**src/rtl/spi_cfg_pkg.sv**
```systemverilog
// Shared types and constants for the SPI configuration register bank.
// Latency: n/a (package only).
// Backpressure: n/a (package only).
package spi_cfg_pkg;

   // Frame sequencing: one R/W bit, then the address, then data words.
   typedef enum logic [1:0] {
      CMD  = 2'd0,
      ADDR = 2'd1,
      DATA = 2'd2
   } frame_state_t;

   // R/W bit encoding, first bit of every frame.
   localparam logic SPI_WR = 1'b0;
   localparam logic SPI_RD = 1'b1;

   // Address field width; a single-register bank still carries one address bit.
   function automatic int addr_width(input int n);
      return (n > 1) ? $clog2(n) : 1;
   endfunction

endpackage

```
**src/rtl/spi_cfg_frame.sv**
```systemverilog
// SPI frame decoder: R/W bit, address, data words; drives write strobes and read shifter.
// Latency: write commits on the edge of the last data bit; read data on sdo after the last address bit.
// Backpressure: none, the SPI master owns sclk and the block follows every edge.
//
// Ports:
//   sclk, rst_b        clock (rising edge) and async active-low reset
//   cs_b, sdi          chip select (active low, async frame clear) and serial data in
//   rd_data            register contents selected by rd_addr (from the register array)
//   sdo                serial read data, MSB first
//   wr_en/wr_addr/wr_data  single-edge write commit strobe
//   rd_load/rd_addr    output shifter reload request and the address it loads from
module spi_cfg_frame
   import spi_cfg_pkg::*;
#(
   parameter int NUM_REGS = 8,
   parameter int REG_W    = 8,
   parameter int ADDR_W   = 3
) (
   input  logic              sclk,
   input  logic              rst_b,
   input  logic              cs_b,
   input  logic              sdi,
   input  logic [REG_W-1:0]  rd_data,
   output logic              sdo,
   output logic              wr_en,
   output logic [ADDR_W-1:0] wr_addr,
   output logic [REG_W-1:0]  wr_data,
   output logic              rd_load,
   output logic [ADDR_W-1:0] rd_addr
);

   localparam int CNT_W = 6;

   frame_state_t      state_q, state_d;
   logic              rw_q;
   logic [CNT_W-1:0]  cnt_q;
   logic [ADDR_W-1:0] addr_q;
   logic [REG_W-1:0]  shin_q;
   logic [REG_W-1:0]  shout_q;

   logic              frame_clr;
   logic              addr_last;
   logic              word_last;
   logic [ADDR_W-1:0] addr_shift;
   logic [ADDR_W-1:0] addr_inc;
   logic [REG_W-1:0]  shin_shift;

   // Deasserting chip select aborts the frame just like a reset does.
   assign frame_clr = ~rst_b | cs_b;

   // Shifter values including the bit arriving on this edge, so the last
   // address bit and the last data bit can be acted on in the same edge.
   assign addr_shift = ADDR_W'({addr_q, sdi});
   assign shin_shift = REG_W'({shin_q, sdi});

   // Burst increment wraps at the top of the bank rather than at 2^ADDR_W.
   assign addr_inc = (addr_q == ADDR_W'(NUM_REGS - 1)) ? '0 : addr_q + ADDR_W'(1);

   assign addr_last = (state_q == ADDR) && (cnt_q == CNT_W'(ADDR_W - 1));
   assign word_last = (state_q == DATA) && (cnt_q == CNT_W'(REG_W - 1));

   assign wr_addr = addr_q;
   assign wr_data = shin_shift;
   assign sdo     = shout_q[REG_W-1];

   always_ff @(posedge sclk or posedge frame_clr) begin
      if (frame_clr) begin
         state_q <= CMD;
      end else begin
         state_q <= state_d;
      end
   end

   always_comb begin
      state_d = state_q;
      wr_en   = 1'b0;
      rd_load = 1'b0;
      rd_addr = addr_inc;
      case (state_q)
         CMD: begin
            state_d = ADDR;
         end
         ADDR: begin
            rd_addr = addr_shift;
            if (addr_last) begin
               state_d = DATA;
               rd_load = (rw_q == SPI_RD);
            end
         end
         DATA: begin
            // Next word of a burst is loaded from the incremented address.
            if (word_last) begin
               wr_en   = (rw_q == SPI_WR);
               rd_load = (rw_q == SPI_RD);
            end
         end
         default: begin
            state_d = CMD;
         end
      endcase
   end

   always_ff @(posedge sclk or posedge frame_clr) begin
      if (frame_clr) begin
         rw_q    <= SPI_WR;
         cnt_q   <= '0;
         addr_q  <= '0;
         shin_q  <= '0;
         shout_q <= '0;
      end else begin
         case (state_q)
            CMD: begin
               rw_q  <= sdi;
               cnt_q <= '0;
            end
            ADDR: begin
               addr_q <= addr_shift;
               cnt_q  <= addr_last ? '0 : cnt_q + CNT_W'(1);
               if (rd_load) begin
                  shout_q <= rd_data;
               end
            end
            DATA: begin
               shin_q <= word_last ? '0 : shin_shift;
               if (rd_load) begin
                  shout_q <= rd_data;
               end else begin
                  shout_q <= shout_q << 1;
               end
               if (word_last) begin
                  cnt_q  <= '0;
                  addr_q <= addr_inc;
               end else begin
                  cnt_q <= cnt_q + CNT_W'(1);
               end
            end
            default: begin
               cnt_q <= '0;
            end
         endcase
      end
   end

endmodule

```
**src/rtl/spi_cfg_regbank.sv**
```systemverilog
// SPI-programmable configuration register bank with a flattened cfg output.
// Latency: cfg updates on the sclk edge carrying the last bit of a written word.
// Backpressure: none, the SPI master owns sclk; chip select high aborts a frame.
//
// Ports:
//   sclk, rst_b   clock (rising edge) and async active-low reset
//   cs_b, sdi     chip select (active low) and serial data in, MSB first
//   sdo           serial read data, changes after rising sclk
//   cfg           register k at bits [k*REG_W +: REG_W]
module spi_cfg_regbank
   import spi_cfg_pkg::*;
#(
   parameter int NUM_REGS = 8,
   parameter int REG_W    = 8
) (
   input  logic                      sclk,
   input  logic                      rst_b,
   input  logic                      cs_b,
   input  logic                      sdi,
   output logic                      sdo,
   output logic [NUM_REGS*REG_W-1:0] cfg
);

   localparam int ADDR_W = addr_width(NUM_REGS);

   logic [REG_W-1:0]  regs_q [NUM_REGS];
   logic              wr_en;
   logic [ADDR_W-1:0] wr_addr;
   logic [REG_W-1:0]  wr_data;
   logic              rd_load;
   logic [ADDR_W-1:0] rd_addr;
   logic [REG_W-1:0]  rd_data;

   spi_cfg_frame #(
      .NUM_REGS (NUM_REGS),
      .REG_W    (REG_W),
      .ADDR_W   (ADDR_W)
   ) u_frame (
      .sclk    (sclk),
      .rst_b   (rst_b),
      .cs_b    (cs_b),
      .sdi     (sdi),
      .rd_data (rd_data),
      .sdo     (sdo),
      .wr_en   (wr_en),
      .wr_addr (wr_addr),
      .wr_data (wr_data),
      .rd_load (rd_load),
      .rd_addr (rd_addr)
   );

   // Storage survives chip-select toggling; only rst_b clears it.
   // Addresses past the end of the bank match no entry, so writes there drop.
   always_ff @(posedge sclk or negedge rst_b) begin
      if (!rst_b) begin
         for (int k = 0; k < NUM_REGS; k++) begin
            regs_q[k] <= '0;
         end
      end else if (wr_en) begin
         for (int k = 0; k < NUM_REGS; k++) begin
            if (wr_addr == ADDR_W'(k)) begin
               regs_q[k] <= wr_data;
            end
         end
      end
   end

   // Unmatched (out-of-range) read addresses fall through to zero.
   always_comb begin
      rd_data = '0;
      if (rd_load) begin
         for (int k = 0; k < NUM_REGS; k++) begin
            if (rd_addr == ADDR_W'(k)) begin
               rd_data = regs_q[k];
            end
         end
      end
   end

   always_comb begin
      cfg = '0;
      for (int k = 0; k < NUM_REGS; k++) begin
         cfg[k*REG_W +: REG_W] = regs_q[k];
      end
   end

endmodule

```
**config.mk**
```make
export PLATFORM = ihp-sg13g2
export DESIGN_NAME = spi_cfg_regbank
export DESIGN_NICKNAME = d
export VERILOG_FILES = /design/src/rtl/spi_cfg_pkg.sv /design/src/rtl/spi_cfg_frame.sv /design/src/rtl/spi_cfg_regbank.sv
export SDC_FILE = /design/constraint.sdc
export NUM_CORES = 1
export LEC_CHECK = 0
export BUFFER_PORTS_ARGS = -buffer_cell sg13g2_buf_2
export CORE_MARGIN = 20
export CORE_UTILIZATION = 40
export DETAILED_ROUTE_END_ITERATION = 6
export HOLD_SLACK_MARGIN = 0.1
export MAX_ROUTING_LAYER = Metal4
export PLACE_DENSITY = 0.62
export SLEW_MARGIN = 20
export SYNTH_ARGS = -nofsm -noshare
export SYNTH_HDL_FRONTEND = slang
export SYNTH_HIERARCHICAL = 1
export SYNTH_SLANG_ARGS = --single-unit
```
**constraint.sdc**
```tcl
create_clock -name sclk -period 2.6 [get_ports sclk]
set_input_delay 0.26 -clock sclk [delete_from_list [all_inputs] [get_ports sclk]]
set_output_delay 0.26 -clock sclk [all_outputs]
set_load 0.01 [all_outputs]
```
# Word level (Yosys, flattened, before mapping)
# Cells that the tools add are included.
# word_totals
ff_bits,91
inputBits,4
out_inout_bits,65
wordCells,84
# classes
addsub,2
eq_ne,21
mux,26
bitwise_logic,4
reduce_logical,17
# ops
cell,count
two-way mux 8 bit,10
equality test 3 bit (second input constant),8
AND reduction 2 bit,11
one-hot mux 8 bit (2 select lines),1
equality test 3 x 2 -> 1 bit (second input constant),4
two-way mux 6 bit,2
one-hot mux 6 bit (2 select lines),1
two-way mux 3 bit,3
two-way mux 7 bit,1
adder 6 x 1 -> 6 bit (second input constant),1
equality test 3 x 1 -> 1 bit (second input constant),2
equality test 6 x 2 -> 1 bit (second input constant),1
equality test 6 x 3 -> 1 bit (second input constant),1
zero test 3 bit,2
one-hot mux 2 bit (3 select lines),1
one-hot mux 3 bit (2 select lines),1
two-way mux 1 bit,4
inequality test 2 x 1 -> 1 bit (second input constant),2
adder 3 x 1 -> 3 bit (second input constant),1
inverter 1 bit,3
equality test 2 x 1 -> 1 bit (second input constant),1
equality test 2 bit (second input constant),1
logical AND 1 bit,2
zero test 2 bit,1
5 further kinds,5

# Longest topological paths before layout
# Gate-level depths: netlist of run 1.
# depth
ltp_word,14
ltp_mapped,11
depth_no_buf,8

# By module
# The synthesis of run 1 kept the hierarchy.
# by_module_without_submodules
mod,n_inst,cells_each,area_each_um2,seq_area_each_um2
spi_cfg_regbank,1,220,5524.5,3135.3
spi_cfg_frame,1,142,2523.8,1322.7

# Worst setup path after synthesis of run 1
# OpenSTA, ideal clock, no wires.
# synth_timing
path_type,register to register
startpoint,register u_frame.state_q[0]
endpoint,register u_frame.shout_q[2]
setup_ps,118
arrival_ps,1288
required_ps,2482
slack_ps,1195
path_stages_with_launch,12
n_path_buf,3
synth_period_minus_slack_ps,1405
cell_sequence,dfrbpq_1 > buf_1 > nand2b_1 > a21oi_1 > a21oi_1 > buf_8 > buf_8 > nor2_1 > a221oi_1 > a21o_1 > a21oi_1 > mux2_1
# synth_between
elab_chain_len,13
word_cells_on_any_way,30
classes_between,eq/ne: 10; mux: 15; reduce/logical: 5
# synth_rtl
item,line_no,text
start: declaration,spi_cfg_frame.sv:34,"frame_state_t state_q, state_d;"
start signal: assignment,spi_cfg_frame.sv:70,state_q <= state_d;
equality test 2 x 1 -> 1 bit *,spi_cfg_frame.sv:79,case (state_q)
two-way mux 3 bit *,spi_cfg_frame.sv:79,
via rd_addr[2],spi_cfg_regbank.sv:31,logic [ADDR_W-1:0] rd_addr;
zero test 3 bit,spi_cfg_regbank.sv:73,if (rd_addr == ADDR_W'(k)) begin
two-way mux 8 bit (7 in a row),spi_cfg_regbank.sv:73,
two-way mux 8 bit *,spi_cfg_regbank.sv:73,
via rd_data[2],spi_cfg_regbank.sv:32,logic [REG_W-1:0] rd_data;
two-way mux 8 bit (on tied branches),"spi_cfg_frame.sv:125, spi_cfg_frame.sv:119",
one-hot mux 8 bit (2 select lines) *,spi_cfg_frame.sv:111,case (state_q)
end signal: assignment,spi_cfg_frame.sv:120,shout_q <= rd_data;
end signal: assignment,spi_cfg_frame.sv:126,shout_q <= rd_data;
end signal: assignment,spi_cfg_frame.sv:128,shout_q <= shout_q << 1;
end: declaration,spi_cfg_frame.sv:39,logic [REG_W-1:0] shout_q;
# Mark *: on every way through the listed nets, which the timed path passes. The rest lies on a longest branch. The select of a mux whose other input is x is not followed.
# A chain may end at the register's enable or synchronous reset.

# Worst setup path in the final report of run 1
# layout_timing
startpoint,register u_frame.addr_q[0] (netlist: u_frame/wr_addr[0])
endpoint,register u_frame.shout_q[5]
# layout_between
elab_chain_len,14
word_cells_on_any_way,23
classes_between,add/sub: 1; eq/ne: 8; mux: 13; reduce/logical: 1
# layout_rtl
item,line_no,text
start: declaration,spi_cfg_frame.sv:37,logic [ADDR_W-1:0] addr_q;
start signal: assignment,spi_cfg_frame.sv:117,addr_q <= addr_shift;
start signal: assignment,spi_cfg_frame.sv:132,addr_q <= addr_inc;
adder 3 x 1 -> 3 bit or equality test 3 bit (tied branches),spi_cfg_frame.sv:57,assign addr_inc = (addr_q == ADDR_W'(NUM_REGS - 1)) ? '0 : addr_q + ADDR_W'(1);
two-way mux 3 bit *,spi_cfg_frame.sv:57,
two-way mux 3 bit *,spi_cfg_frame.sv:79,
via rd_addr[2],spi_cfg_regbank.sv:31,
zero test 3 bit,spi_cfg_regbank.sv:73,
two-way mux 8 bit (7 in a row),spi_cfg_regbank.sv:73,
two-way mux 8 bit *,spi_cfg_regbank.sv:73,
via rd_data[5],spi_cfg_regbank.sv:32,
two-way mux 8 bit (on tied branches),"spi_cfg_frame.sv:125, spi_cfg_frame.sv:119",
one-hot mux 8 bit (2 select lines) *,spi_cfg_frame.sv:111,
# Marked as above.

==> flow_summary.json, run 1 <==
{
  "hold_violations": 0,
  "cts_setup_buffers": 0,
  "drt_iter0_drc": 186,
  "clk_latency_ns": 0.30,
  "gr-usage-all-layers_pct": 9.603,
  "multi_input_area_sq_um": 3251,
  "period_minus_slack_ns": 1.871,
  "start_util_pct": 41.77,
  "die_w_um": 181.9,
  "port_buffers": 68,
  "antenna_found_initial": 0,
  "layout.nets": 473,
  "holdPathEnd": "u_frame/rw_q$_DFFE_PP0P_",
  "endpoint_kind": "register",
  "slew_headroom_pct": 84.28,
  "grt_max_degree": 17,
  "syn_inst": 362,
  "gp_congestion": 0.6604,
  "path_cells": "buf_1 -> o21ai_1 -> a21oi_1 -> buf_2 -> buf_1 -> nand2b_1 -> nand3_1 -> a22oi_1 -> a21oi_1 -> mux2_1",
  "wl_um": 16580,
  "r2r_end": "u_frame/shout_q[5]$_DFFE_PP0P_",
  "synth_area_leaders": "dfrbpq_1, mux2_1, mux4_1",
  "clkSinkCount": 91,
  "rsz0062_at_grt": "no",
  "rrSetupSlack_ns": 0.73,
  "worstHoldPathType": "in2reg",
  "clkTransAtPathRegs_ns": 0.03,
  "cts-root-buf": "buf_8",
  "drive_gt1_share_pct": 20.34,
  "dp_slack_ns": 0.7465,
  "drc": 0,
  "leakage_nw": 679.1,
  "core_sq_um": 19270,
  "fin_hold_ws_ns": 0.1976,
  "worstHoldStart": "sdi",
  "status": "finished, violations left",
  "wire_per_inst_um": 35.13,
  "peakVddDrop_v": 0.008654,
  "r2r_start": "u_frame/wr_addr[0]$_DFFE_PP0P_",
  "yosys_register_bits": 91,
  "skew_ns": 0.006754,
  "synth_top_cell_area_share_pct": 55.39,
  "fill_cells": 1069,
  "worst_setup_path_start_kind": "register",
  "maxCapViolCount": 0,
  "fmax_mhz": 534.5,
  "grt_pass1_wl_um": 25570,
  "syn_area_sq_um": 8049,
  "cts_buffers": 17,
  "firstDrtPassIters": 4,
  "fin_ws_ns": 0.7291,
  "ys_types": 32,
  "worstMarginPinSlew_ns": 0.3941,
  "arrival_ns": 2.05,
  "finalSetupTns_ns": 0,
  "fanout_violations": 1,
  "first_global_vias": 3315,
  "finalMaxSlewViolations": 0,
  "die_area_sq_um": 33070,
  "cts_tree": "built",
  "io_pins": 69,
  "synth_area_leader_cell": "dfrbpq_1",
  "cp_max_fo": 8,
  "dp_hpwl_um": 12100,
  "synthesis.nets": 366,
  "path_class": "reg2reg",
  "ctsResizeCount": 0,
  "n_antenna_cell": 0,
  "critPathSlowestCell": "a21oi_1",
  "rr_worst_depth": 10,
  "clockBufferDepth": 2,
  "viasPerCell": 6.587,
  "final-setup-viol-count": 0,
  "cp-startpoint": "u_frame/wr_addr[0]$_DFFE_PP0P_",
  "required_ns": 2.77,
  "grt-ovfl-total": 0,
  "p_total_mw": 3.448,
  "critPathMaxStageDelay_ns": 0.29,
  "holdBufCountCts": 0,
  "yosys_warnings": 4,
  "ys_seq_area_share_pct": 55.39,
  "finalCritPeriodShare_pct": 71.96,
  "rows": 36,
  "ctsHtreeMaxLevel": 4,
  "nWellTaps": 0,
  "ant_nets": 0,
  "min_path_cells": 3,
  "violations": "fanout limit",
  "post-route-util_pct": 49.11,
  "die_h_um": 181.9,
  "p_per_area_nw_per_um2": 364.4,
  "syn2layout_area_growth_pct": 17.58,
  "num_vias": 3109,
  "synth_area_per_cell_sq_um": 22.23,
  "regArea_sq_um": 4458
}
-- flip-flops by register name (all words and copies together), names as in the netlist --
name	flops
u_frame/shout_q	8
u_frame/rw_q	1
u_frame/wr_addr	3
u_frame/shin_q	7
u_frame/state_q	2
u_frame/cnt_q	6
cfg	64
-- through the flow --
step	cells	instance area (sq um)
after floorplan	362	8049
after global placement	450	8687
after detailed placement	450	8687
after CTS	472	9464
after global routing	472	9464
final	472	9464
-- synthesized netlist by cell type (all sizes together) --
cell	count
a21o	5
a21oi	17
a221oi	7
a22oi	9
and2	6
and3	1
buf	19
dfrbpq	91
inv	14
mux2	84
mux4	8
nand2	20
nand2b	10
nand3	13
nand3b	1
nand4	2
nor2	20
nor2b	8
nor3	3
o21ai	13
or2	2
or3	2
xnor2	5
xor2	2
-- worst max path at each step --
stage,endpoint,cells past startpoint
floorplan,u_frame/cnt_q[0]$_DFF_PP0_,1
global placement,u_frame/shout_q[0]$_DFFE_PP0P_,10
detailed placement,u_frame/shout_q[0]$_DFFE_PP0P_,10
CTS,u_frame/shout_q[5]$_DFFE_PP0P_,10
global route,u_frame/shout_q[5]$_DFFE_PP0P_,10
finish,u_frame/shout_q[5]$_DFFE_PP0P_,10
-- where the power goes --
part	switching (mW)	total (mW)	internal, mW
clock	0.438	1.36	0.926
combinational	0.0788	0.152	0.0727
sequential	0.0231	1.93	1.91
-- layer usage --
layer / vias up / routed length [um] / GRT usage (%)
Metal2: 1485 / 8481 / 16.76
Metal1: 1590 / - / -
Metal4: 0 / 245 / 0
Metal5: - / 0 / -
Metal3: 34 / 7856 / 11.49
-- worst max-delay path, delay by kind of cell (launching register included) --
kind            cells  cell delay [ns]
buf+inv             3             0.61
mux                 1             0.12
compound gates      4             0.57
flops               1             0.25
simple gates        2             0.19
-- layout make-up --
cell class | instances | area share, %
Timing Repair Buffer | 107 | 9.528
Sequential cell | 91 | 47.11
Clock inverter | 5 | 0.2876
Clock buffer | 17 | 7.918
Inverter | 14 | 0.8052
Multi-Input combinational cell | 238 | 34.36
-- layout by cell type, fill, tap and decap left out --
| cell | synthesis | layout |
|---|---|---|
| nor2_1 | 15 | 15 |
| nand3_1 | 13 | 13 |
| or2_1 | 2 | 2 |
| o21ai_1 | 13 | 13 |
| buf_2 | 4 | 69 |
| and2_1 | 6 | 6 |
| nand2_1 | 19 | 19 |
| a21o_1 | 5 | 5 |
| buf_8 | 5 | 1 |
| a21oi_1 | 17 | 17 |
| buf_1 | 5 | 38 |
| and3_1 | 1 | 1 |
| nand2b_1 | 9 | 9 |
| nor2b_2 | 2 | 2 |
| a22oi_1 | 9 | 9 |
| nand4_1 | 2 | 2 |
| xnor2_1 | 5 | 5 |
| nor3_1 | 2 | 2 |
| nand2_2 | 1 | 1 |
| a221oi_1 | 7 | 7 |
| mux2_1 | 84 | 84 |
| dfrbpq_1 | 91 | 91 |
| buf_16 | 0 | 16 |
| nor2_2 | 5 | 5 |
| nor3_2 | 1 | 1 |
| xor2_1 | 2 | 2 |
| nor2b_1 | 6 | 6 |
| mux4_1 | 8 | 8 |
| nand3b_1 | 1 | 1 |
| nand2b_2 | 1 | 1 |
| inv_1 | 14 | 19 |
| or3_1 | 2 | 2 |
-- cells by family after synthesis --
kind of cell / after synthesis / share of synthesized area [%]
xor+xnor: 7 / 1.262
flops: 91 / 55.39
simple gates: 88 / 9.761
compound gates: 51 / 6.646
buf+inv: 33 / 4.216
mux: 92 / 22.72
(Power assumes the default switching activity.)
==> inputs of run 2 (changes only) <==
PLACE_DENSITY = 0.65   (was 0.62)
clock period = 1.7 ns   (was 2.6 ns; I/O delays follow)
==> run 2 against run 1 <==
  * The flow still finishes with violations (fanout limit)
  * Critical path depth did not move
  * Combinational power rose by 57%
  * Routed wire length fell by 2.4%
  * Register-to-register slack got worse by 0.54 ns
  * Worst setup slack got worse by 0.54 ns
  * Sequential share of layout area fell by 1.3 points
  * Design area rose by 2.8%
==> flow_summary.json, run 2 (synthesis gave the netlist of run 1 again) <==
{
  "clockBufferDepth": 2,
  "wl_metal3_um": 7703,
  "wire_per_inst_um": 32.50,
  "critPathMaxStageDelay_ns": 0.26,
  "syn2layout_area_growth_pct": 20.92,
  "die_area_sq_um": 33070,
  "antenna_found_initial": 0,
  "drive_gt1_share_pct": 20.68,
  "finalMaxSlewViolations": 0,
  "drt_iter0_drc": 156,
  "leakage_nw": 661.2,
  "first_global_vias": 3362,
  "path_cells": "nand2b_2 -> a21oi_1 -> a21oi_1 -> buf_8 -> buf_1 -> and2_1 -> a221oi_1 -> a21o_1 -> a21oi_1 -> mux2_1",
  "required_ns": 1.88,
  "cts_buffers": 17,
  "port_buffers": 68,
  "core_sq_um": 19270,
  "cpLargestDelayFamily": "compound AO/OA/AOI/OAI gates",
  "rrSetupSlack_ns": 0.19,
  "clkSinkCount": 91,
  "arrival_ns": 1.70,
  "largest_reg_flops": 64,
  "path_buf_inv": 2,
  "maxCapViolCount": 0,
  "grt_pass1_wl_um": 24600,
  "layout.nets": 499,
  "fmax_mhz": 661.7,
  "viasPerCell": 6.424,
  "wl_metal2_um": 8350,
  "slew_headroom_pct": 86.28,
  "post-route-util_pct": 50.51,
  "mostFrequentLayoutCells": "dfrbpq_1, mux2_1, buf_2",
  "grt-ovfl-total": 0,
  "ctsHtreeMaxLevel": 4,
  "clk_latency_ns": 0.30,
  "clkTransAtPathRegs_ns": 0.03,
  "period_minus_slack_ns": 1.511,
  "firstDrtPassIters": 4,
  "die_h_um": 181.9,
  "finalSetupTns_ns": 0,
  "dp_hpwl_um": 12740,
  "r2r_end": "u_frame/shout_q[2]$_DFFE_PP0P_",
  "rr_worst_depth": 10,
  "status": "finished, violations left",
  "ant_nets": 0,
  "cp_common_cell": "a21oi_1",
  "io_pins": 69,
  "cts_setup_buffers": 0,
  "skew_ns": 0.01970,
  "start_util_pct": 41.77,
  "fanout_violations": 1,
  "r2r_start": "u_frame/state_q[0]$_DFFE_PP0P_",
  "peakVddDrop_v": 0.01511,
  "drc": 0,
  "worst_setup_path_start_kind": "register",
  "wl_um": 16190,
  "p_per_area_nw_per_um2": 540.2,
  "path_class": "reg2reg",
  "hold_violations": 0,
  "finalCritPeriodShare_pct": 88.90,
  "gp_congestion": 0.6390,
  "n_antenna_cell": 0,
  "critPathSlowestCell": "dfrbpq_1",
  "final-setup-viol-count": 0,
  "dr_wl_metal4_um": 133,
  "die_w_um": 181.9,
  "grt_max_degree": 17,
  "nWellTaps": 0,
  "cts_tree": "built",
  "final_cell_area_sq_um": 9732,
  "worstHoldPathType": "in2async",
  "fin_hold_ws_ns": 0.2489,
  "worstMarginPinSlew_ns": 0.3441,
  "rsz0062_at_grt": "no",
  "endpoint_kind": "register",
  "postPlaceCellArea_sq_um": 8927,
  "violations": "fanout limit",
  "gr-usage-all-layers_pct": 9.169,
  "final_common_cell": "dfrbpq_1",
  "rows": 36,
  "cp_max_fo": 8,
  "num_vias": 3199,
  "p_total_mw": 5.257,
  "cts-root-buf": "buf_8"
}
-- run 2: worst max-delay path by stage --
stage	end	slack, ns	startpoint	depth (start not counted)
2_1_floorplan	u_frame/cnt_q[0]$_DFF_PP0_	0.29	rst_b	1
3_3_place_gp	cfg[3]$_DFFE_PN0P_	0.16	u_frame/cnt_q[2]$_DFF_PP0_	7
3_5_place_dp	u_frame/shout_q[2]$_DFFE_PP0P_	0.13	u_frame/state_q[0]$_DFFE_PP0P_	10
4_1_cts	cfg[1]$_DFFE_PN0P_	0.11	u_frame/cnt_q[2]$_DFF_PP0_	7
5_1_grt	u_frame/shout_q[7]$_DFFE_PP0P_	0.07	u_frame/state_q[0]$_DFFE_PP0P_	10
6_report	u_frame/shout_q[2]$_DFFE_PP0P_	0.19	u_frame/state_q[0]$_DFFE_PP0P_	10
-- run 2: repair_timing --
item / 4_1_cts / 5_1_grt
setup endpoints to repair: 0 / 9
hold buffers: 1 / 0
resized for setup: 0 / 2
endpoints found under the hold margin: 1 / 0
-- run 2: per-layer routing --
| layer | vias to the layer above | share of wire, % | GRT usage, % |
|---|---|---|---|
| Metal5 | - | 0 | - |
| Metal4 | 0 | 0.82 | 0 |
| Metal3 | 38 | 48 | 11.30 |
| Metal2 | 1524 | 52 | 15.57 |
| Metal1 | 1637 | - | - |
-- run 2: stage by stage --
stage / setup slack (ns) / instances
after floorplan: 0.2926 / 362
after global placement: 0.1582 / 475
after detailed placement: 0.1337 / 475
after CTS: 0.1133 / 498
after global routing: 0.07420 / 498
final: 0.1886 / 498
-- run 2: power by group --
part           internal, mW  switching [mW]  total, mW
registers              2.92          0.0345       2.95
clock network          1.42           0.646       2.06
logic                 0.117           0.123      0.239
-- run 2: layout make-up --
cell class | instances | area (sq um)
sequential | 91 | 4458
multi-input combinational | 238 | 3264
fill | 1076 | 9536
inverter | 14 | 76.20
clock inverter | 5 | 27.22
clock buffer | 17 | 749.3
timing repair buffer | 133 | 1158
-- run 2: worst reg2reg max path: stages (launching register included) --
cell and delay [ns]:
dfrbpq_1 0.26, nand2b_2 0.14, a21oi_1 0.13, a21oi_1 0.07
buf_8 0.11, buf_1 0.13, and2_1 0.12, a221oi_1 0.16
a21o_1 0.11, a21oi_1 0.07, mux2_1 0.12
